`config.mk`:
```
export PLATFORM = asap7
export DESIGN_NAME = imem_loader
export DESIGN_NICKNAME = d
export VERILOG_FILES = /design/src/rtl/imem_loader_pkg.sv /design/src/rtl/loader_checksum.sv /design/src/rtl/imem_loader.sv
export SDC_FILE = /design/constraint.sdc
export NUM_CORES = 1
export LEC_CHECK = 0
export BUFFER_PORTS_ARGS = -buffer_cell BUFx2_ASAP7_75t_R
export CAP_MARGIN = 25
export CORE_MARGIN = 1
export CORE_UTILIZATION = 64
export CORNER = BC
export CTS_BUF_LIST = BUFx4_ASAP7_75t_R
export DETAILED_ROUTE_END_ITERATION = 10
export PLACE_DENSITY = 0.92
export SYNTH_ARGS = -nofsm -noshare
export SYNTH_HDL_FRONTEND = slang
export SYNTH_SLANG_ARGS = --single-unit
```
`constraint.sdc`:
```
# times in ps, capacitances in fF
create_clock -name clk -period 430 [get_ports clk]
set_clock_uncertainty 5 [all_clocks]
set_input_delay 21.5 -clock clk [delete_from_list [all_inputs] [get_ports clk]]
set_output_delay 21.5 -clock clk [all_outputs]
set_load 1 [all_outputs]
```
`src/rtl/imem_loader_pkg.sv`:
```
// Shared types and constants for the instruction-memory boot loader.
// FSM state encoding, error codes and default memory sizing.
package imem_loader_pkg;

   typedef enum logic [2:0] {
      S_COUNT,
      S_DATA,
      S_CHECK,
      S_DONE,
      S_ERR
   } state_t;

   localparam logic [1:0] NONE      = 2'b00;
   localparam logic [1:0] BAD_COUNT = 2'b01;
   localparam logic [1:0] BAD_CSUM  = 2'b10;

   // 256-byte instruction memory holds 64 words
   localparam int DEF_MAX_WORDS = 64;

endpackage

```
`src/rtl/loader_checksum.sv`:
```
// Running XOR of the streamed instruction bytes.
// Clear has priority over enable.
module loader_checksum (
   input  logic       clk,
   input  logic       clear,
   input  logic       en,
   input  logic [7:0] din,
   output logic [7:0] sum
);

   always_ff @(posedge clk) begin
      if (clear)
         sum <= 8'h00;
      else if (en)
         sum <= sum ^ din;
   end

endmodule

```
`src/rtl/imem_loader.sv`:
```
// Byte-stream boot loader: count, 4N bytes, XOR checksum.
// Holds the CPU in reset until a load completes cleanly.
module imem_loader
   import imem_loader_pkg::*;
#(
   parameter int MAX_WORDS = DEF_MAX_WORDS,
   parameter int ADDR_W    = 8
) (
   input  logic              clk,
   input  logic              rst,
   input  logic              in_valid,
   input  logic [7:0]        in_data,
   output logic              in_ready,
   input  logic              reload,
   output logic              mem_we,
   output logic [ADDR_W-1:0] mem_addr,
   output logic [7:0]        mem_wdata,
   output logic              cpu_hold,
   output logic              done,
   output logic              err,
   output logic [1:0]        err_code
);

   state_t            state;
   state_t            state_nxt;
   logic              accept;
   logic              cnt_ok;
   logic              is_last;
   logic              csum_ok;
   logic              finished;
   logic [7:0]        n;
   logic [ADDR_W-1:0] idx;
   logic [7:0]        sum;
   logic [ADDR_W+1:0] last_w;

   assign accept   = in_valid && in_ready;
   assign cnt_ok   = (in_data != 8'd0) && (int'(in_data) <= MAX_WORDS);
   // widened so that 4*N-1 is exact even at N = MAX_WORDS
   assign last_w   = (ADDR_W+2)'({n, 2'b00}) - (ADDR_W+2)'(1);
   assign is_last  = ((ADDR_W+2)'(idx) == last_w);
   assign csum_ok  = (in_data == sum);
   assign finished = (state == S_DONE) || (state == S_ERR);

   loader_checksum u_csum (
      .clk   (clk),
      .clear (rst || (state == S_COUNT && accept)),
      .en    (state == S_DATA && accept),
      .din   (in_data),
      .sum   (sum)
   );

   always_ff @(posedge clk) begin
      if (rst)
         state <= S_COUNT;
      else
         state <= state_nxt;
   end

   always_comb begin
      state_nxt = state;
      unique case (state)
         S_COUNT:
            if (accept)
               state_nxt = cnt_ok ? S_DATA : S_ERR;
         S_DATA:
            if (accept && is_last)
               state_nxt = S_CHECK;
         S_CHECK:
            if (accept)
               state_nxt = csum_ok ? S_DONE : S_ERR;
         S_DONE, S_ERR:
            if (reload)
               state_nxt = S_COUNT;
         default:
            state_nxt = S_COUNT;
      endcase
   end

   always_comb begin
      in_ready = 1'b0;
      done     = 1'b0;
      err      = 1'b0;
      cpu_hold = 1'b1;
      unique case (state)
         S_COUNT, S_DATA, S_CHECK:
            in_ready = 1'b1;
         S_DONE: begin
            done     = 1'b1;
            cpu_hold = 1'b0;
         end
         S_ERR:
            err = 1'b1;
         default: ;
      endcase
   end

   always_ff @(posedge clk) begin
      if (rst) begin
         n         <= 8'd0;
         idx       <= '0;
         mem_we    <= 1'b0;
         mem_addr  <= '0;
         mem_wdata <= 8'd0;
         err_code  <= NONE;
      end else begin
         mem_we <= 1'b0;
         if (state == S_COUNT && accept) begin
            if (cnt_ok) begin
               n   <= in_data;
               idx <= '0;
            end else begin
               err_code <= BAD_COUNT;
            end
         end
         if (state == S_DATA && accept) begin
            mem_we    <= 1'b1;
            mem_addr  <= idx;
            mem_wdata <= in_data;
            idx       <= idx + 1'b1;
         end
         if (state == S_CHECK && accept && !csum_ok)
            err_code <= BAD_CSUM;
         if (finished && reload)
            err_code <= NONE;
      end
   end

endmodule

```
`asap7_excerpts/config.mk`:
```
# Some lines of asap7/config.mk
# A value set with ?= is a default, which the design's own settings replace.
export DONT_USE_CELLS          = *x1p*_ASAP7* *xp*_ASAP7*
export DONT_USE_CELLS          += SDF* ICG*
export PLACE_DENSITY ?= 0.60
export MIN_ROUTING_LAYER       ?= M2
export MIN_CLK_ROUTING_LAYER   ?= M4
export MAX_ROUTING_LAYER       ?= M7
```
`asap7_excerpts/tech.lef`:
```
# Some lines of asap7/lef/asap7_tech_1x_201209.lef
LAYER M2
  TYPE ROUTING ;
  DIRECTION HORIZONTAL ;
  WIDTH 0.018 ;
  PITCH 0.045 0.036 ;
END M2
LAYER M3
  TYPE ROUTING ;
  DIRECTION VERTICAL ;
  PITCH 0.036 ;
  WIDTH 0.018 ;
END M3
LAYER M4
  TYPE ROUTING ;
  DIRECTION HORIZONTAL ;
  PITCH 0.048 ;
  WIDTH 0.024 ;
END M4
LAYER M5
  TYPE ROUTING ;
  DIRECTION VERTICAL ;
  PITCH 0.048 ;
  WIDTH 0.024 ;
END M5
LAYER M6
  TYPE ROUTING ;
  DIRECTION HORIZONTAL ;
  PITCH 0.064 ;
  WIDTH 0.032 ;
END M6
LAYER M7
  TYPE ROUTING ;
  DIRECTION VERTICAL ;
  PITCH 0.064 ;
  WIDTH 0.032 ;
  TYPE ROUTING ;
  DIRECTION VERTICAL ;
END M7
# Some lines of asap7/lef/asap7sc7p5t_28_R_1x_220121a.lef
SITE asap7sc7p5t
  CLASS CORE ;
  SIZE 0.054 BY 0.270 ;
END asap7sc7p5t
```
`asap7_excerpts/setRC.tcl`:
```
# Some lines of asap7/setRC.tcl
# kohm/um and fF/um, for estimates until the routed wires are extracted.
set_layer_rc -layer M2 -resistance 4.62311E-02 -capacitance 1.84542E-01
set_layer_rc -layer M3 -resistance 3.63251E-02 -capacitance 1.53955E-01
set_layer_rc -layer M4 -resistance 2.03083E-02 -capacitance 1.89434E-01
set_layer_rc -layer M5 -resistance 1.93005E-02 -capacitance 1.71593E-01
set_layer_rc -layer M6 -resistance 1.18619E-02 -capacitance 1.76146E-01
set_layer_rc -layer M7 -resistance 1.25311E-02 -capacitance 1.47030E-01
set_wire_rc -signal -resistance 3.23151E-02 -capacitance 1.73323E-01
set_wire_rc -clock -resistance 5.13971E-02 -capacitance 1.44549E-01
```
`asap7_excerpts/cells.lib`:
```
/* Parts of the Liberty data used for synthesis and timing (excerpt, values as in the source). It
   holds, for a selection of cell families, the type with the most total area after synthesis of the
   first run. It also covers part of the worst setup path after layout of the first run. Some of
   that path's arcs have their delay table, in full. Where several tables fit an arc's edges, the
   slowest sets its delay; tables that set no delay on this path are left out. Further tables are
   examples, with their first few index points only. Units and nominal conditions, the same in each
   file, are given once. Other cells, attributes and tables are omitted. */
/* asap7/lib/NLDM/asap7sc7p5t_AO_RVT_FF_nldm_211120.lib.gz */
library (asap7sc7p5t_AO_RVT_FF_nldm_211120) {
  delay_model : table_lookup;
  capacitive_load_unit (1,ff);
  leakage_power_unit : "1pW";
  time_unit : "1ps";
  voltage_unit : "1V";
  nom_temperature : 0;
  nom_voltage : 0.77;
  operating_conditions (PVT_0P77V_0C) {
    process : 1;
    temperature : 0;
    voltage : 0.77;
  }
  lu_table_template (delay_template_7x7_x1) {
    variable_1 : input_net_transition;
    variable_2 : total_output_net_capacitance;
  }
  cell (AO21x1_ASAP7_75t_R) {
    area : 0.08748;
    pin (Y) {
      direction : output;
      function : "(A1 * A2) + (B)";
      timing () {
        related_pin : "B";
        timing_sense : positive_unate;
        timing_type : combinational;
        when : "(!A1 * A2)";
        cell_fall (delay_template_7x7_x1) {
          index_1 ("5, 10, 20, 40, 80, 160, 320");
          index_2 ("0.72, 1.44, 2.88, 5.76, 11.52, 23.04, 46.08");
          values ( \
            "14.9859, 17.1689, 20.9613, 27.8794, 41.2786, 67.9014, 121.083", \
            "16.1007, 18.2854, 22.0666, 28.9953, 42.4014, 69.0261, 122.209", \
            "18.1893, 20.3957, 24.1997, 31.1317, 44.5267, 71.1549, 124.335", \
            "21.4145, 23.7052, 27.5874, 34.5734, 48.0512, 74.688, 127.859", \
            "26.231, 28.6314, 32.6428, 39.769, 53.2913, 80.0352, 133.199", \
            "33.7709, 36.3984, 40.5847, 47.8101, 61.3779, 88.0961, 141.433", \
            "45.2899, 48.1824, 52.787, 60.49, 74.245, 101.124, 154.347" \
          );
        }
      }
    }
    pin (A1) {
      direction : input;
      capacitance : 0.620008;
    }
    pin (A2) {
      direction : input;
      capacitance : 0.634173;
    }
    pin (B) {
      direction : input;
      capacitance : 0.634463;
    }
  }
}
/* asap7/lib/NLDM/asap7sc7p5t_INVBUF_RVT_FF_nldm_220122.lib.gz */
library (asap7sc7p5t_INVBUF_RVT_FF_nldm_211120) {
  cell (INVx1_ASAP7_75t_R) {
    area : 0.04374;
    leakage_power () {
      value : 32.6162;
    }
    pin (Y) {
      direction : output;
      function : "!A";
    }
    pin (A) {
      direction : input;
      capacitance : 0.683716;
    }
  }
}
/* asap7/lib/NLDM/asap7sc7p5t_OA_RVT_FF_nldm_211120.lib.gz */
library (asap7sc7p5t_OA_RVT_FF_nldm_211120) {
  lu_table_template (delay_template_7x7_x1) {
    variable_1 : input_net_transition;
    variable_2 : total_output_net_capacitance;
  }
  cell (OA211x2_ASAP7_75t_R) {
    area : 0.11664;
    leakage_power () {
      value : 109.87;
    }
    pin (Y) {
      direction : output;
      function : "(A1 * B * C) + (A2 * B * C)";
      timing () {
        related_pin : "B";
        timing_sense : positive_unate;
        timing_type : combinational;
        when : "(A1 * A2 * C)";
        cell_fall (delay_template_7x7_x1) {
          index_1 ("5, 10, 20, 40, 80, 160, 320");
          index_2 ("1.44, 2.88, 5.76, 11.52, 23.04, 46.08, 92.16");
          values ( \
            "25.5709, 28.4498, 33.0229, 40.6906, 54.6497, 81.6411, 135.344", \
            "27.1545, 30.0301, 34.6137, 42.2793, 56.2518, 83.2508, 136.919", \
            "30.2822, 33.1619, 37.7473, 45.4664, 59.4371, 86.4662, 140.152", \
            "37.2423, 40.0897, 44.6696, 52.339, 66.1468, 93.1346, 146.809", \
            "48.6831, 51.7503, 56.5542, 64.3494, 78.3568, 105.297, 158.872", \
            "65.2794, 68.6959, 73.9071, 82.1731, 96.3258, 123.216, 176.919", \
            "90.0987, 93.9446, 99.7867, 108.586, 123.282, 150.49, 204.032" \
          );
        }
      }
    }
    pin (A1) {
      direction : input;
      capacitance : 0.541166;
    }
    pin (A2) {
      direction : input;
      capacitance : 0.570419;
    }
    pin (B) {
      direction : input;
      capacitance : 0.437017;
    }
    pin (C) {
      direction : input;
      capacitance : 0.447261;
    }
  }
}
/* asap7/lib/NLDM/asap7sc7p5t_SIMPLE_RVT_FF_nldm_211120.lib.gz */
library (asap7sc7p5t_SIMPLE_RVT_FF_nldm_250407) {
  lu_table_template (delay_template_7x7) {
    variable_1 : input_net_transition;
    variable_2 : total_output_net_capacitance;
  }
  cell (AND2x2_ASAP7_75t_R) {
    area : 0.08748;
    cell_leakage_power : 91.3895;
    leakage_power () {
      value : 91.3895;
    }
    pin (Y) {
      direction : output;
      function : "(A * B)";
    }
    pin (A) {
      direction : input;
      capacitance : 0.565527;
    }
    pin (B) {
      direction : input;
      capacitance : 0.577011;
    }
  }
  cell (AND4x1_ASAP7_75t_R) {
    area : 0.10206;
    pin (Y) {
      direction : output;
      function : "(A * B * C * D)";
      timing () {
        related_pin : "B";
        timing_sense : positive_unate;
        timing_type : combinational;
        cell_rise (delay_template_7x7) {
          index_1 ("5, 10, 20, 40, 80, 160, 320");
          index_2 ("0.72, 1.44, 2.88, 5.76, 11.52, 23.04, 46.08");
          values ( \
            "20.3351, 23.2283, 28.0631, 36.4554, 51.9949, 82.307, 142.704", \
            "21.2481, 24.134, 28.9659, 37.358, 52.9047, 83.2212, 143.623", \
            "23.2168, 26.0965, 30.9288, 39.3194, 54.8652, 85.2012, 145.603", \
            "26.3191, 29.2817, 34.2178, 42.7747, 58.3775, 88.7442, 149.107", \
            "30.9595, 33.9873, 38.9708, 47.5331, 63.3393, 93.8658, 154.26", \
            "37.8233, 40.9792, 46.0885, 54.7429, 70.5113, 101.122, 161.884", \
            "48.0208, 51.5069, 56.9477, 65.8693, 81.8156, 112.438, 173.087" \
          );
        }
      }
    }
    pin (A) {
      direction : input;
      capacitance : 0.65759;
    }
    pin (B) {
      direction : input;
      capacitance : 0.613859;
    }
    pin (C) {
      direction : input;
      capacitance : 0.612111;
    }
    pin (D) {
      direction : input;
      capacitance : 0.630056;
    }
  }
  cell (XNOR2x2_ASAP7_75t_R) {
    area : 0.16038;
    cell_leakage_power : 154.365;
    leakage_power () {
      value : 154.365;
    }
    pin (Y) {
      direction : output;
      function : "(A * B) + (!A * !B)";
    }
    pin (A) {
      direction : input;
      capacitance : 1.08224;
    }
    pin (B) {
      direction : input;
      capacitance : 1.01434;
    }
  }
}
/* asap7/lib/NLDM/asap7sc7p5t_SEQ_RVT_FF_nldm_220123.lib */
library (asap7sc7p5t_SEQ_RVT_FF_nldm_220123) {
  power_lut_template (passive_power_template_7x1) {
    variable_1 : input_transition_time;
  }
  cell (DFFHQNx1_ASAP7_75t_R) {
    area : 0.2916;
    leakage_power () {
      value : 150.698;
    }
    pin (QN) {
      direction : output;
      function : "IQN";
    }
    pin (CLK) {
      direction : input;
      capacitance : 0.52201;
      internal_power () {
        when : "(!D * !QN)";
        fall_power (passive_power_template_7x1) {
          index_1 ("5, 10");
          values ( \
            "0.729938, 0.724046" \
          );
        }
      }
    }
    pin (D) {
      direction : input;
      capacitance : 0.62135;
    }
    ff (IQN,IQNN) {
      clocked_on : "CLK";
      next_state : "!D";
    }
  }
}
```
[Yosys cells after proc, flatten, opt, wreduce, memory -nomap -nowiden]
Cells that the tools add are included.
Cells by class
  bitwise logic cells: 2
  eq/ne operators: 11
  order comparisons: 1
  muxes and demuxes: 18
  reductions and logical operators: 25
  add/subtract/negate cells: 2
Operators with widths (count)
  two-way mux 8 bit: 3
  two-way mux 3 bit: 6
  one-hot mux 3 bit (4 select lines): 1
  == test 8 x 10 -> 1 bit: 1
  subtractor 10 x 1 -> 10 bit (second input constant): 1
  adder 8 x 1 -> 8 bit (second input constant): 1
  == test 8 bit: 1
  less-or-equal comparator 8 x 7 -> 1 bit (second input constant): 1
  logical AND 1 bit: 8
  AND reduction 2 bit: 4
  nonzero test 8 bit: 1
  XOR 8 bit: 1
  == test 3 x 2 -> 1 bit (second input constant): 2
  two-way mux 2 bit: 3
  != test 2 bit (second input constant): 3
  nonzero test 2 bit: 3
  OR reduction 3 bit: 2
  two-way mux 1 bit: 5
  != test 2 x 1 -> 1 bit (second input constant): 2
  AND reduction 4 bit: 1
  OR reduction 2 bit: 2
  == test 3 x 1 -> 1 bit (second input constant): 1
  == test 3 bit (second input constant): 1
  zero test 3 bit: 1
  3 further kinds: 4
Word-level totals
  input bits: 12
  flip-flop bits (word level): 46

[Depth between registers and ports, before layout]
Gate-level depths: netlist of the first run.
  depth in word-level cells: 8
  mapped depth: 8
  mapped depth without buffers: 6

[Cells and area by module]
From an unflattened synthesis of the first run, not the netlist that was laid out.
Unflattened totals
  cells, all modules: 285
  area total of the unflattened synthesis: 36.027 um^2
Modules (own cells, without submodules)
  imem_loader: times used 1, area an instance 30.443 um^2, cells an instance 242
  loader_checksum: times used 1, area an instance 5.584 um^2, cells an instance 43

[Worst setup path after synthesis of the first run]
Ideal clock, no wire load.
  kind: register -> register
  start: register idx[1]
  end: register idx[7]
  cell stages (with the launch flop): 7
  path buffers: 0
  arrival: 203.3 ps
  slack: 215.3 ps
  path through: DFFHQNx1 -> OR3x1 -> OR5x1 -> OR3x2 -> OA211x2 -> AO21x1 -> AND2x2
Between the ends
  cells in the longest elaborated chain, start to end: 2
Ends and longest elaborated chain
  start, declared: line imem_loader.sv:32  | logic [ADDR_W-1:0] idx;
  start signal, assigned: line imem_loader.sv:119  | idx <= idx + 1'b1;
  adder 8 x 1 -> 8 bit: line imem_loader.sv:119
  two-way mux 8 bit: line imem_loader.sv:115  | if (state == S_DATA && accept) begin
Every way passes these cells.
A chain may end at the register's enable or synchronous reset.

[Worst setup path after layout of the first run]
  start: register state[0]
  end: register idx[7]
Between the ends
  cells in the longest elaborated chain, start to end: 7
  elaborated cells between the ends (all ways): 12
Ends and longest elaborated chain
  start, declared: line imem_loader.sv:24  | state_t state;
  start signal, assigned: line imem_loader.sv:56  | state <= state_nxt;
  == test 3 x 1 -> 1 bit (tied with other cells): line imem_loader.sv:84, imem_loader.sv:115
  OR reduction 3 bit: line imem_loader.sv:84  | unique case (state)
  two-way mux 1 bit: line imem_loader.sv:84
  logical AND 1 bit: line imem_loader.sv:36  | assign accept = in_valid && in_ready;
  logical AND 1 bit, on equally long branches: line imem_loader.sv:107, imem_loader.sv:115
  nonzero test 2 bit (no line)
  AND reduction 2 bit (no line)
Parallel ways exist; a longest one is shown, timed or not.

[Use of the excerpt's cells after synthesis of the first run]
Cells by type
  DFFHQNx1: count 46, total area 13.414 um^2
  XNOR2x2: count 18, total area 2.887 um^2
  OA211x2: count 16, total area 1.866 um^2
  AND2x2: count 18, total area 1.575 um^2
  INVx1: count 36, total area 1.575 um^2
  AND4x1: count 8, total area 0.816 um^2
  AO21x1: count 8, total area 0.700 um^2
  other types (24): count 121, total area 12.626 um^2
  all cells: count 271, total area 35.459 um^2

[Worst setup path after layout of the first run, arc by arc]
Loads are pin plus wire capacitance. Wire resistance can move a delay away from a plain table lookup.
Launch
  kind: register -> register
  launch clock arrival: 42.3 ps
Arcs
  DFFHQNx1: arc CLK->QN, transitions rise->rise, wire delay to the input 0.0 ps, input slew 19.6 ps, fanout 15, output load 12.86 fF, arc delay 74.7 ps, arrival at the output 117.0 ps
  AND4x1: arc B->Y, transitions rise->rise, wire delay to the input 0.7 ps, input slew 85.4 ps, fanout 4, output load 3.24 fF, arc delay 40.5 ps, arrival at the output 158.2 ps
  INVx1: arc A->Y, transitions rise->fall, wire delay to the input 0.1 ps, input slew 26.6 ps, fanout 1, output load 0.95 fF, arc delay 9.0 ps, arrival at the output 167.3 ps
  AO211x2: arc B->Y, transitions fall->fall, wire delay to the input 0.0 ps, input slew 10.9 ps, fanout 20, output load 17.28 fF, arc delay 36.7 ps, arrival at the output 204.0 ps
  OA211x2: arc B->Y, transitions fall->fall, wire delay to the input 5.0 ps, input slew 52.7 ps, fanout 1, output load 0.69 fF, arc delay 39.4 ps, arrival at the output 248.4 ps
  AO21x1: arc B->Y, transitions fall->fall, wire delay to the input 0.0 ps, input slew 9.8 ps, fanout 1, output load 0.69 fF, arc delay 16.0 ps, arrival at the output 264.4 ps
  AND2x2: arc B->Y, transitions fall->fall, wire delay to the input 0.1 ps, input slew 7.3 ps, fanout 1, output load 0.65 fF, arc delay 13.5 ps, arrival at the output 277.9 ps
End of the path
  arrival: 277.9 ps
  data required time: 467.6 ps
  slack: 189.7 ps

==> results of run 1 <==
## sequential cells by signal, indices dropped and copies added (netlist names)
signal      flops
n               8
idx             8
mem_addr        8
err_code        2
mem_wdata       8
state           3
u_csum.sum      8
mem_we          1
## how the worst min path moves through the flow
stage                           from            to  slack, ps
after floorplan                  rst        idx[3]         22
after global placement          n[7]          n[7]         36
after detailed placement        n[7]          n[7]         37
after CTS                 in_data[7]  mem_wdata[7]          6
after global routing      in_data[7]  mem_wdata[7]          5
final                     in_data[7]  mem_wdata[7]          6
## where the power goes
| group | total [mW] | internal [mW] | switching (mW) |
|---|---|---|---|
| Combinational | 0.0951 | 0.0497 | 0.0453 |
| Clock | 0.0873 | 0.0315 | 0.0558 |
| Sequential | 0.192 | 0.179 | 0.0134 |
## worst reg2reg max path, delay by kind of cell, from the launching register on
family | cells | stage delay [ps]
AND/OR/NAND/NOR | 2 | 55
AO/OA/AOI/OAI | 3 | 97
flip-flops | 1 | 75
buffers and inverters | 1 | 9
## cells in the final DEF, fill, tap and decap left out
cell type | netlist | layout
NOR2x1 | 10 | 10
OR4x1 | 4 | 4
INVx5 | 0 | 1
DFFHQNx1 | 46 | 46
AO21x1 | 8 | 8
OR3x2 | 1 | 1
AOI221x1 | 2 | 2
NOR3x1 | 1 | 1
OR3x4 | 1 | 1
OR3x1 | 8 | 8
NAND2x1 | 17 | 17
XOR2x2 | 5 | 5
NAND3x1 | 1 | 1
OA21x2 | 14 | 14
AO221x1 | 1 | 1
OAI21x1 | 6 | 6
AO211x2 | 1 | 1
XNOR2x2 | 18 | 18
OA211x2 | 16 | 16
AND5x1 | 2 | 2
BUFx2 | 13 | 44
OR2x4 | 1 | 1
INVx2 | 0 | 2
INVx1 | 36 | 36
AND2x2 | 18 | 18
OR2x2 | 4 | 4
OR5x1 | 1 | 1
AOI21x1 | 7 | 7
AND4x1 | 8 | 8
BUFx4 | 0 | 5
AOI211x1 | 5 | 5
AND3x1 | 13 | 13
## per-stage QoR
| step | hold slack [ps] | util, % | std cells |
|---|---|---|---|
| after floorplan | 22.5 | - | 271 |
| after global placement | 36.1 | 71.0 | 343 |
| after detailed placement | 36.6 | 71.0 | 343 |
| after CTS | 5.72 | 73.7 | 361 |
| after global routing | 4.88 | 73.7 | 361 |
| final | 5.95 | 73.7 | 361 |
## layout make-up
| class | instances | area (um2) |
|---|---|---|
| fill | 281 | 14.2 |
| clock inverter | 3 | 0.219 |
| inverter | 36 | 1.57 |
| sequential | 46 | 13.4 |
| timing repair buffer | 44 | 3.21 |
| clock buffer | 5 | 0.510 |
| tap | 54 | 1.57 |
| multi-input combinational | 173 | 19.2 |
## layer usage
layer / global-route usage (%) / wire, um
M2: 17.1 / 210
M3: 17.6 / 285
M4: 2.96 / 43
M5: 3.82 / 30
M6: 0 / 0
M7: 0 / 0
## repair_timing
action | CTS | global route
resized for setup | 0 | 0
hold endpoints to repair | 11 | 0
hold buffers | 10 | 0
## cell families (layout without fill, tap and decap cells)
family                 after synthesis  count (layout)  synth area share, %
AND/OR/NAND/NOR                     90              90                 23.6
AO/OA/AOI/OAI                       60              60                 20.2
buffers and inverters               52              88                 7.94
XOR/XNOR                            23              23                 10.4
flip-flops                          46              46                 37.8
==> metrics, run 1 <==
status completed; Worst path depth 6; LEAKAGE 25.4 nW; Final Max Slew Viols 0; num ports 35; Die W around 9.4 um; share of cells above drive strength 1 a little over two fifths; Setup crit start state[0]; vias in the first global route around 2300; Final Instance Area 39.7 um2; Synth Register Bits 46; total number of vias 2378; slowest stage delay, CP ~75 ps; Pwr Total 0.375 mW; worst slack at placement 189 ps; global-route wire length before repair 972 um; final wirelength about 570 um; R2R setup slack around 190 ps; DRC 0; Final nets roughly 320; Synth area leaders DFFHQNx1, XNOR2x2, OA211x2; synth warn 1; critical path's slowest cell DFFHQNx1; total negative setup slack 0 ps; grt total ovfl 0; CP bufs+invs 1; clk buf depth 2; CP arrival 278 ps; Worst Tran Pin Value 123 ps; Reg clk slew, reported paths 21 ps; crit share post-route a little under three fifths; post-synth top area share 37.8%; endpoints failing setup 0; CTS root buf BUFx4; Reg2Reg Depth 6; port bufs 34; die span in y approximately 9.4 um; syn avg cell area roughly 0.13 um2; Final min period 240 ps; CTS Buf Count 5; First DRT Iteration DRCs 35; syn_nets 283; reg2reg end idx[7]; DR WL/cell ~1.6 um; Setup crit end idx[7]; crit end category flop; unrepaired setup endpoints after global routing no; top-count cell post-synth DFFHQNx1; H-tree levels 2; remaining antenna violation count 0; synth-to-layout area growth 12.0%; die area 89.2 um2; worst r2r src state[0]; Netlist Area Pre-Place roughly 35 um2; Cells after Synth around 270; HP Class primary input to flop; sequential area share after synthesis 37.8%; Initial Util about two thirds; core footprint between 50 and 60 um2; cell taking the most area after synthesis DFFHQNx1; crit path cell chain AND4x1 > INVx1 > AO211x2 > OA211x2 > AO21x1 > AND2x2; max cap viols 0; Post-synth ARST share 0%; routability cong. 0.501; Clock Latency Late Sink 43 ps; slew margin rel. 61.6%; Setup Buffers After CTS 0; WP data required 468 ps; ANT cells 0; hpwl dp 423 um; setup slack after layout approximately 190 ps; synth cell count leaders DFFHQNx1, INVx1, AND2x2, XNOR2x2, NAND2x1; Startpoint Class flop; GRT Total Usage 8.51%; dominant synthesized flop cell DFFHQNx1; Achievable Freq 4160 MHz; CP Class flop to flop; post-synth cell types 31; Worst Path Max Fanout 20; power density over cell area between 9000 and 10000 mW/mm2; Hold Vio Cnt, Final 0; worst vdd ir 2.65 mV; Hold Path Stages 3; CP top delay family compound AO/OA/AOI/OAI gates; clock tree from TritonCTS done; drt first pass iters 2; via/cell ratio 6.59; largest net degree at the start of global routing 27; dpl cell area 38.3 um2; Row Count 27; TritonCTS Sinks 46
Power figures use the tool's default switching activity.
==> run 2: changes to the inputs <==
- CORE_UTILIZATION: 64 -> 54
- PLACE_DENSITY: 0.92 -> 0.84
- clock period: 430 -> 210 ps (I/O delays scaled with it)
==> run 2 against run 1 <==
- sequential cell count unchanged
- sequential power increased by 99%
- first-iteration DRC count grew 63%
- total power rose by 110%
- critical path type unchanged
- largest power group unchanged
- highest routed layer unchanged
==> metrics, run 2 (same netlist as run 1, synthesis figures left out) <==
synth-to-layout area growth 19.7%; power density over cell area 18500 mW/mm2 (+96%); Final Max Slew Viols 0 (unchanged); CP top delay family simple AND/OR/NAND/NOR gates; Startpoint Class flop; CP Class flop to flop; commonest non-fill, non-tap cell in the layout BUFx2; GRT Total Usage 8.38% (-0.13 points); R2R setup slack 5 ps (-185 ps); crit end category flop; num ports 35 (unchanged); ANT cells 0 (unchanged); core footprint 63.0 um2 (+17%); status completed; Worst Path Max Fanout 5 (-75%); Worst Tran Pin Value 129 ps (+5.98 ps); Hold Vio Cnt, Final 0 (unchanged); DRC 0 (unchanged); M3 routed WL 320 um (+12%); total negative setup slack 0 ps (unchanged); Final min period 205 ps (-34.9 ps); worst vdd ir 3.77 mV (+42%); remaining antenna violation count 0 (unchanged); largest net degree at the start of global routing 27 (unchanged); CTS root buf BUFx4; DR WL/cell 1.62 um (+2.5%); port bufs 34 (unchanged); Row Count 29 (+7.4%); share of cells above drive strength 1 48.7% (+6.0 points); endpoints failing setup 0 (unchanged); TritonCTS Sinks 46 (unchanged); clock tree from TritonCTS done; First DRT Iteration DRCs 57 (+63%); Hold Path Origin in_data[1]; WP data required 235 ps (-233 ps); vias in the first global route 2521 (+9.2%); Hold Crit Endpoint mem_wdata[1]; H-tree levels 2 (unchanged); Achievable Freq 4870 MHz (+17%); Min Hold Slack 5.35 ps (-0.597 ps); crit share post-route 97.8% (+42 points); HP Class primary input to flop; final core utilization 67.4% (-6.3 points); Hold Path Stages 4 (+1); Reg clk slew, reported paths 21 ps (about the same); # fillers 306 (+8.9%); Pwr Total 0.786 mW (+110%); CP arrival 230 ps (-48 ps); clk buf depth 2 (unchanged); slew margin rel. 59.7% (-1.9 points); final wirelength 639 um (+12%); LEAKAGE 28.8 nW (+13%); die span in y 10.1 um (+7.0%); worst r2r src n[2]; critical path's slowest cell DFFHQNx2; slowest stage delay, CP 51 ps (-24 ps); Reg2Reg Depth 6 (unchanged); CTS Buf Count 5 (unchanged); highest-count cells in the layout ignoring fill and taps BUFx2, DFFHQNx1, INVx1; CP bufs+invs 0 (-1); routability cong. 0.528 (+5.2%); via/cell ratio 6.49 (-1.5%); Clock Latency Late Sink 44 ps (about the same); M2 Routed Length 228 um (+8.6%); crit path cell chain XOR2x2 > AND5x1 > AOI211x1 > OR4x1 > AO21x1 > AOI221x1; grt total ovfl 0 (unchanged); hpwl dp 455 um (+7.7%); max cap viols 0 (unchanged); Initial Util 56.3% (-9.5 points); Final nets 349 (+9.7%); total number of vias 2562 (+7.7%); die area 102 um2 (+14%); reg2reg end state[1]; Die W 10.1 um (+7.0%); drt first pass iters 4 (+2); global-route wire length before repair 1100 um (+13%); M4 wire length 62 um (+44%)
-- run 2: metal layers --
| layer | global-route usage (%) | part of all wire (%) | vias up |
|---|---|---|---|
| M3 | 17.4 | 50 | 146 |
| M2 | 18.0 | 36 | 1352 |
| M6 | 0 | 0 | 0 |
| M5 | 2.83 | 4.2 | 0 |
| M7 | 0 | 0 | - |
| M1 | - | - | 1037 |
| M4 | 2.47 | 9.7 | 27 |
-- run 2: layout make-up --
cell class / instances / area (um2) / area share [%]
clock buffers: 5 / 0.510 / 1.20
multi-input cells: 173 / 19.2 / 45.3
well taps: 58 / 1.69 / 3.98
clock inverters: 2 / 0.131 / 0.309
inverters: 36 / 1.57 / 3.71
flip-flops and latches: 46 / 13.5 / 31.7
repair buffers: 75 / 5.85 / 13.8
-- run 2: through the flow --
step,cell area [um2],std cells,worst slack (ps)
floorplan,35.5,271,-2.25
global placement,40.3,368,12.4
detailed placement,40.3,368,8.86
CTS,42.3,394,3.43
global route,42.4,395,-0.205
finish,42.4,395,4.54
-- run 2: power by group --
group	internal (mW)	leakage, nW	switching (mW)
logic	0.121	20.6	0.112
registers	0.367	7.69	0.0161
clock network	0.0617	0.462	0.108
total	0.550	28.8	0.236
-- run 2: worst register-to-register path: stages (launching register included) --
cell	delay [ps]
DFFHQNx2	51
XOR2x2	33
AND5x1	32
AOI211x1	8
OR4x1	33
AO21x1	19
AOI221x1	13
-- run 2: repair_timing --
item                       in CTS  in global routing
setup endpoints to repair       0                  1
hold endpoints to repair       23                  0
setup buffers                   0                  1
resized for setup               0                  1
hold buffers                   19                  0
-- run 2: how the worst max path moves through the flow --
stage | cells after the start | end | start
after floorplan | 6 | idx[7] | idx[1]
after global placement | 6 | state[1] | n[2]
after detailed placement | 6 | state[1] | n[2]
after CTS | 6 | state[1] | n[2]
after global routing | 6 | state[1] | n[2]
final | 6 | state[1] | n[2]
==> run 3: changes to the inputs <==
- ABC_AREA: default -> 1
- PLACE_DENSITY: 0.84 -> 0.83
==> run 3 against run 2 <==
- critical path depth grew 1
- highest routed layer unchanged
- cell count grew 6.3%
- sequential share of layout area shrank 1.4 points
- setup slack gained 4.2 ps
- register-to-register slack gained 4 ps
- global-route usage shrank 1.0 points
- clock-buffer cell count grew 1
- combinational power grew 75%
- worst hold slack lost 2.1 ps
- sequential cell count is the same
==> metrics, run 3 <==
status completed; M2 Routed Length 239 um (+4.8%); clock tree from TritonCTS done; CP bufs+invs 2 (+2); # fillers 368 (+20%); endpoints failing setup 0 (unchanged); remaining antenna violation count 0 (unchanged); hpwl dp 471 um (+3.3%); post-synthesis simple-gate area fraction 23.2% (-0.37 points); num ports 35 (unchanged); Final min period 201 ps (-4.17 ps); HP Class primary input to flop; synth cell count leaders INVx1, DFFHQNx1, OA21x2; crit path cell chain INVx1 > AND3x1 > AND2x4 > INVx3 > AO21x1 > AO21x1 > AOI21x1; Netlist Area Pre-Place 38.0 um2 (+7.3%); Achievable Freq 4970 MHz (+2.1%); critical path's slowest cell DFFHQNx1; TritonCTS Sinks 46 (unchanged); top-count cell post-synth INVx1; Die W 10.4 um (+2.9%); Compound-Gate Fraction of Synth Area 24.5% (+4.3 points); Synth area leaders DFFHQNx1, OA21x2, AOI21x1; synth-to-layout area growth 16.6%; M4 wire length 35 um (-44%); Row Count 30 (+3.4%); global-route wire length before repair 1060 um (-3.6%); die area 108 um2 (+5.8%); synth warn 1 (unchanged); xor/xnor share of the synthesized area 6.90% (-3.5 points); worst vdd ir 5.34 mV (+42%); grt total ovfl 0 (unchanged); share of cells above drive strength 1 44.4% (-4.2 points); dominant synthesized flop cell DFFHQNx1; slew margin rel. 81.9% (+22 points); highest-count cells in the layout ignoring fill and taps BUFx2, INVx1, DFFHQNx1; dpl cell area 42.1 um2 (+4.4%); adder-cell share of the synthesized area 0% (unchanged); Multi-input gate area 20.8 um2 (+8.0%); main combinational cell family by area after synthesis compound AO/OA/AOI/OAI gates; CTS Buf Count 5 (unchanged); vias in the first global route 2491 (-1.2%); post-synth cell types 30 (-3.2%); unrepaired setup endpoints after global routing no; WP data required 239 ps (+4 ps); cell taking the most area after synthesis DFFHQNx1; Post-synth ARST share 0% (unchanged); Clock Latency Late Sink 43 ps (about the same); power density over cell area 23100 mW/mm2 (+25%); Final Max Slew Viols 0 (unchanged); Worst Tran Pin Value 57.9 ps (-71.0 ps); routability cong. 0.526 (-0.38%); commonest non-fill, non-tap cell in the layout BUFx2; drt first pass iters 2 (-2); max cap viols 0 (unchanged); Cells after Synth 299 (+10%); total number of vias 2600 (+1.5%); Setup Buffers After CTS 0 (unchanged); ANT cells 0 (unchanged); Min Hold Slack 3.26 ps (-2.09 ps); total negative setup slack 0 ps (unchanged); sequential area share after synthesis 35.3% (-2.6 points); largest net degree at the start of global routing 20 (-26%); core footprint 67.4 um2 (+6.9%); Reg area 13.4 um2 (-0.22%); Reg clk slew, reported paths 21 ps (about the same); clk buf depth 2 (unchanged); port bufs 34 (unchanged); die span in y 10.4 um (+2.9%); final core utilization 65.9% (-1.5 points); Startpoint Class flop; final wirelength 618 um (-3.3%); Initial Util 56.5% (+0.19 points); Final Instance Area 44.4 um2 (+4.5%); Hold Vio Cnt, Final 0 (unchanged); via/cell ratio 6.19 (-4.6%); Worst path most repeated cell AO21x1; CP arrival 230 ps (about the same); syn_nets 311 (+9.9%); Pwr Total 1.02 mW (+30%); H-tree levels 2 (unchanged); CP Class flop to flop; crit end category flop; Final nets 371 (+6.3%); GRT Total Usage 7.34% (-1.0 points); LEAKAGE 29.6 nW (+2.8%); DR WL/cell 1.47 um (-9.0%); First DRT Iteration DRCs 65 (+14%); crit share post-route 95.9% (-2.0 points); Synth Register Bits 46 (unchanged); M3 routed WL 322 um (+0.63%); Worst Path Max Fanout 19 (+14); CTS root buf BUFx4; post-synth top area share 35.3% (-2.6 points); DRC 0 (unchanged); slowest stage delay, CP 56 ps (+5 ps); CP top delay family flip-flops; syn avg cell area 0.127 um2 (-2.8%)
-- run 3: cell type report --
type / instances / share of cell area (%)
multi-input combinational: 183 / 46.8
sequential: 46 / 30.3
timing repair buffer: 67 / 11.7
inverter: 56 / 5.65
tap: 60 / 3.94
clock buffer: 6 / 1.38
clock inverter: 2 / 0.263
-- run 3: routing by layer --
layer  up-vias  share of wire (%)  track usage [%]
M5           0                3.2             2.31
M7           -                  0                0
M1        1062                  -                -
M4          26                5.7             2.14
M2        1399                 39             15.2
M3         113                 52             15.8
M6           0                  0                0
-- run 3: worst paths after layout --
kind	end	slack, ps	cells past startpoint	start
max	idx[1]	9	7	state[0]
min	err_code[1]	3	5	reload
max reg2reg	idx[1]	9	7	state[0]
min reg2reg	n[7]	38	2	n[7]
-- run 3: metrics by stage --
stage	setup WS, ps	std cells
floorplan	15.2	299
global placement	11.2	391
detailed placement	7.56	391
CTS	8.43	420
global route	1.53	420
finish	8.71	420
-- run 3: kinds of logic after synthesis --
group / after synthesis
buffers and inverters: 70
AND/OR/NAND/NOR: 81
flip-flops: 46
XOR/XNOR: 16
AO/OA/AOI/OAI: 86
-- run 3: timing repair --
| action | CTS | global route |
|---|---|---|
| resized for setup | 0 | 1 |
| hold endpoints to repair | 27 | 0 |
| setup endpoints to repair | 0 | 1 |
| hold buffers | 21 | 0 |
-- run 3: power by group --
group	total, mW	leakage [nW]	switching, mW	internal [mW]
Combinational	0.408	21.4	0.215	0.193
Clock	0.179	0.522	0.108	0.0718
Sequential	0.435	7.60	0.0320	0.403
Total	1.02	29.6	0.355	0.668
-- run 3: tightest hold or removal path, cell delays in order --
cell and delay, ps:
BUFx2 10, BUFx2 12, BUFx2 12, AO21x1 14
AOI21x1 6
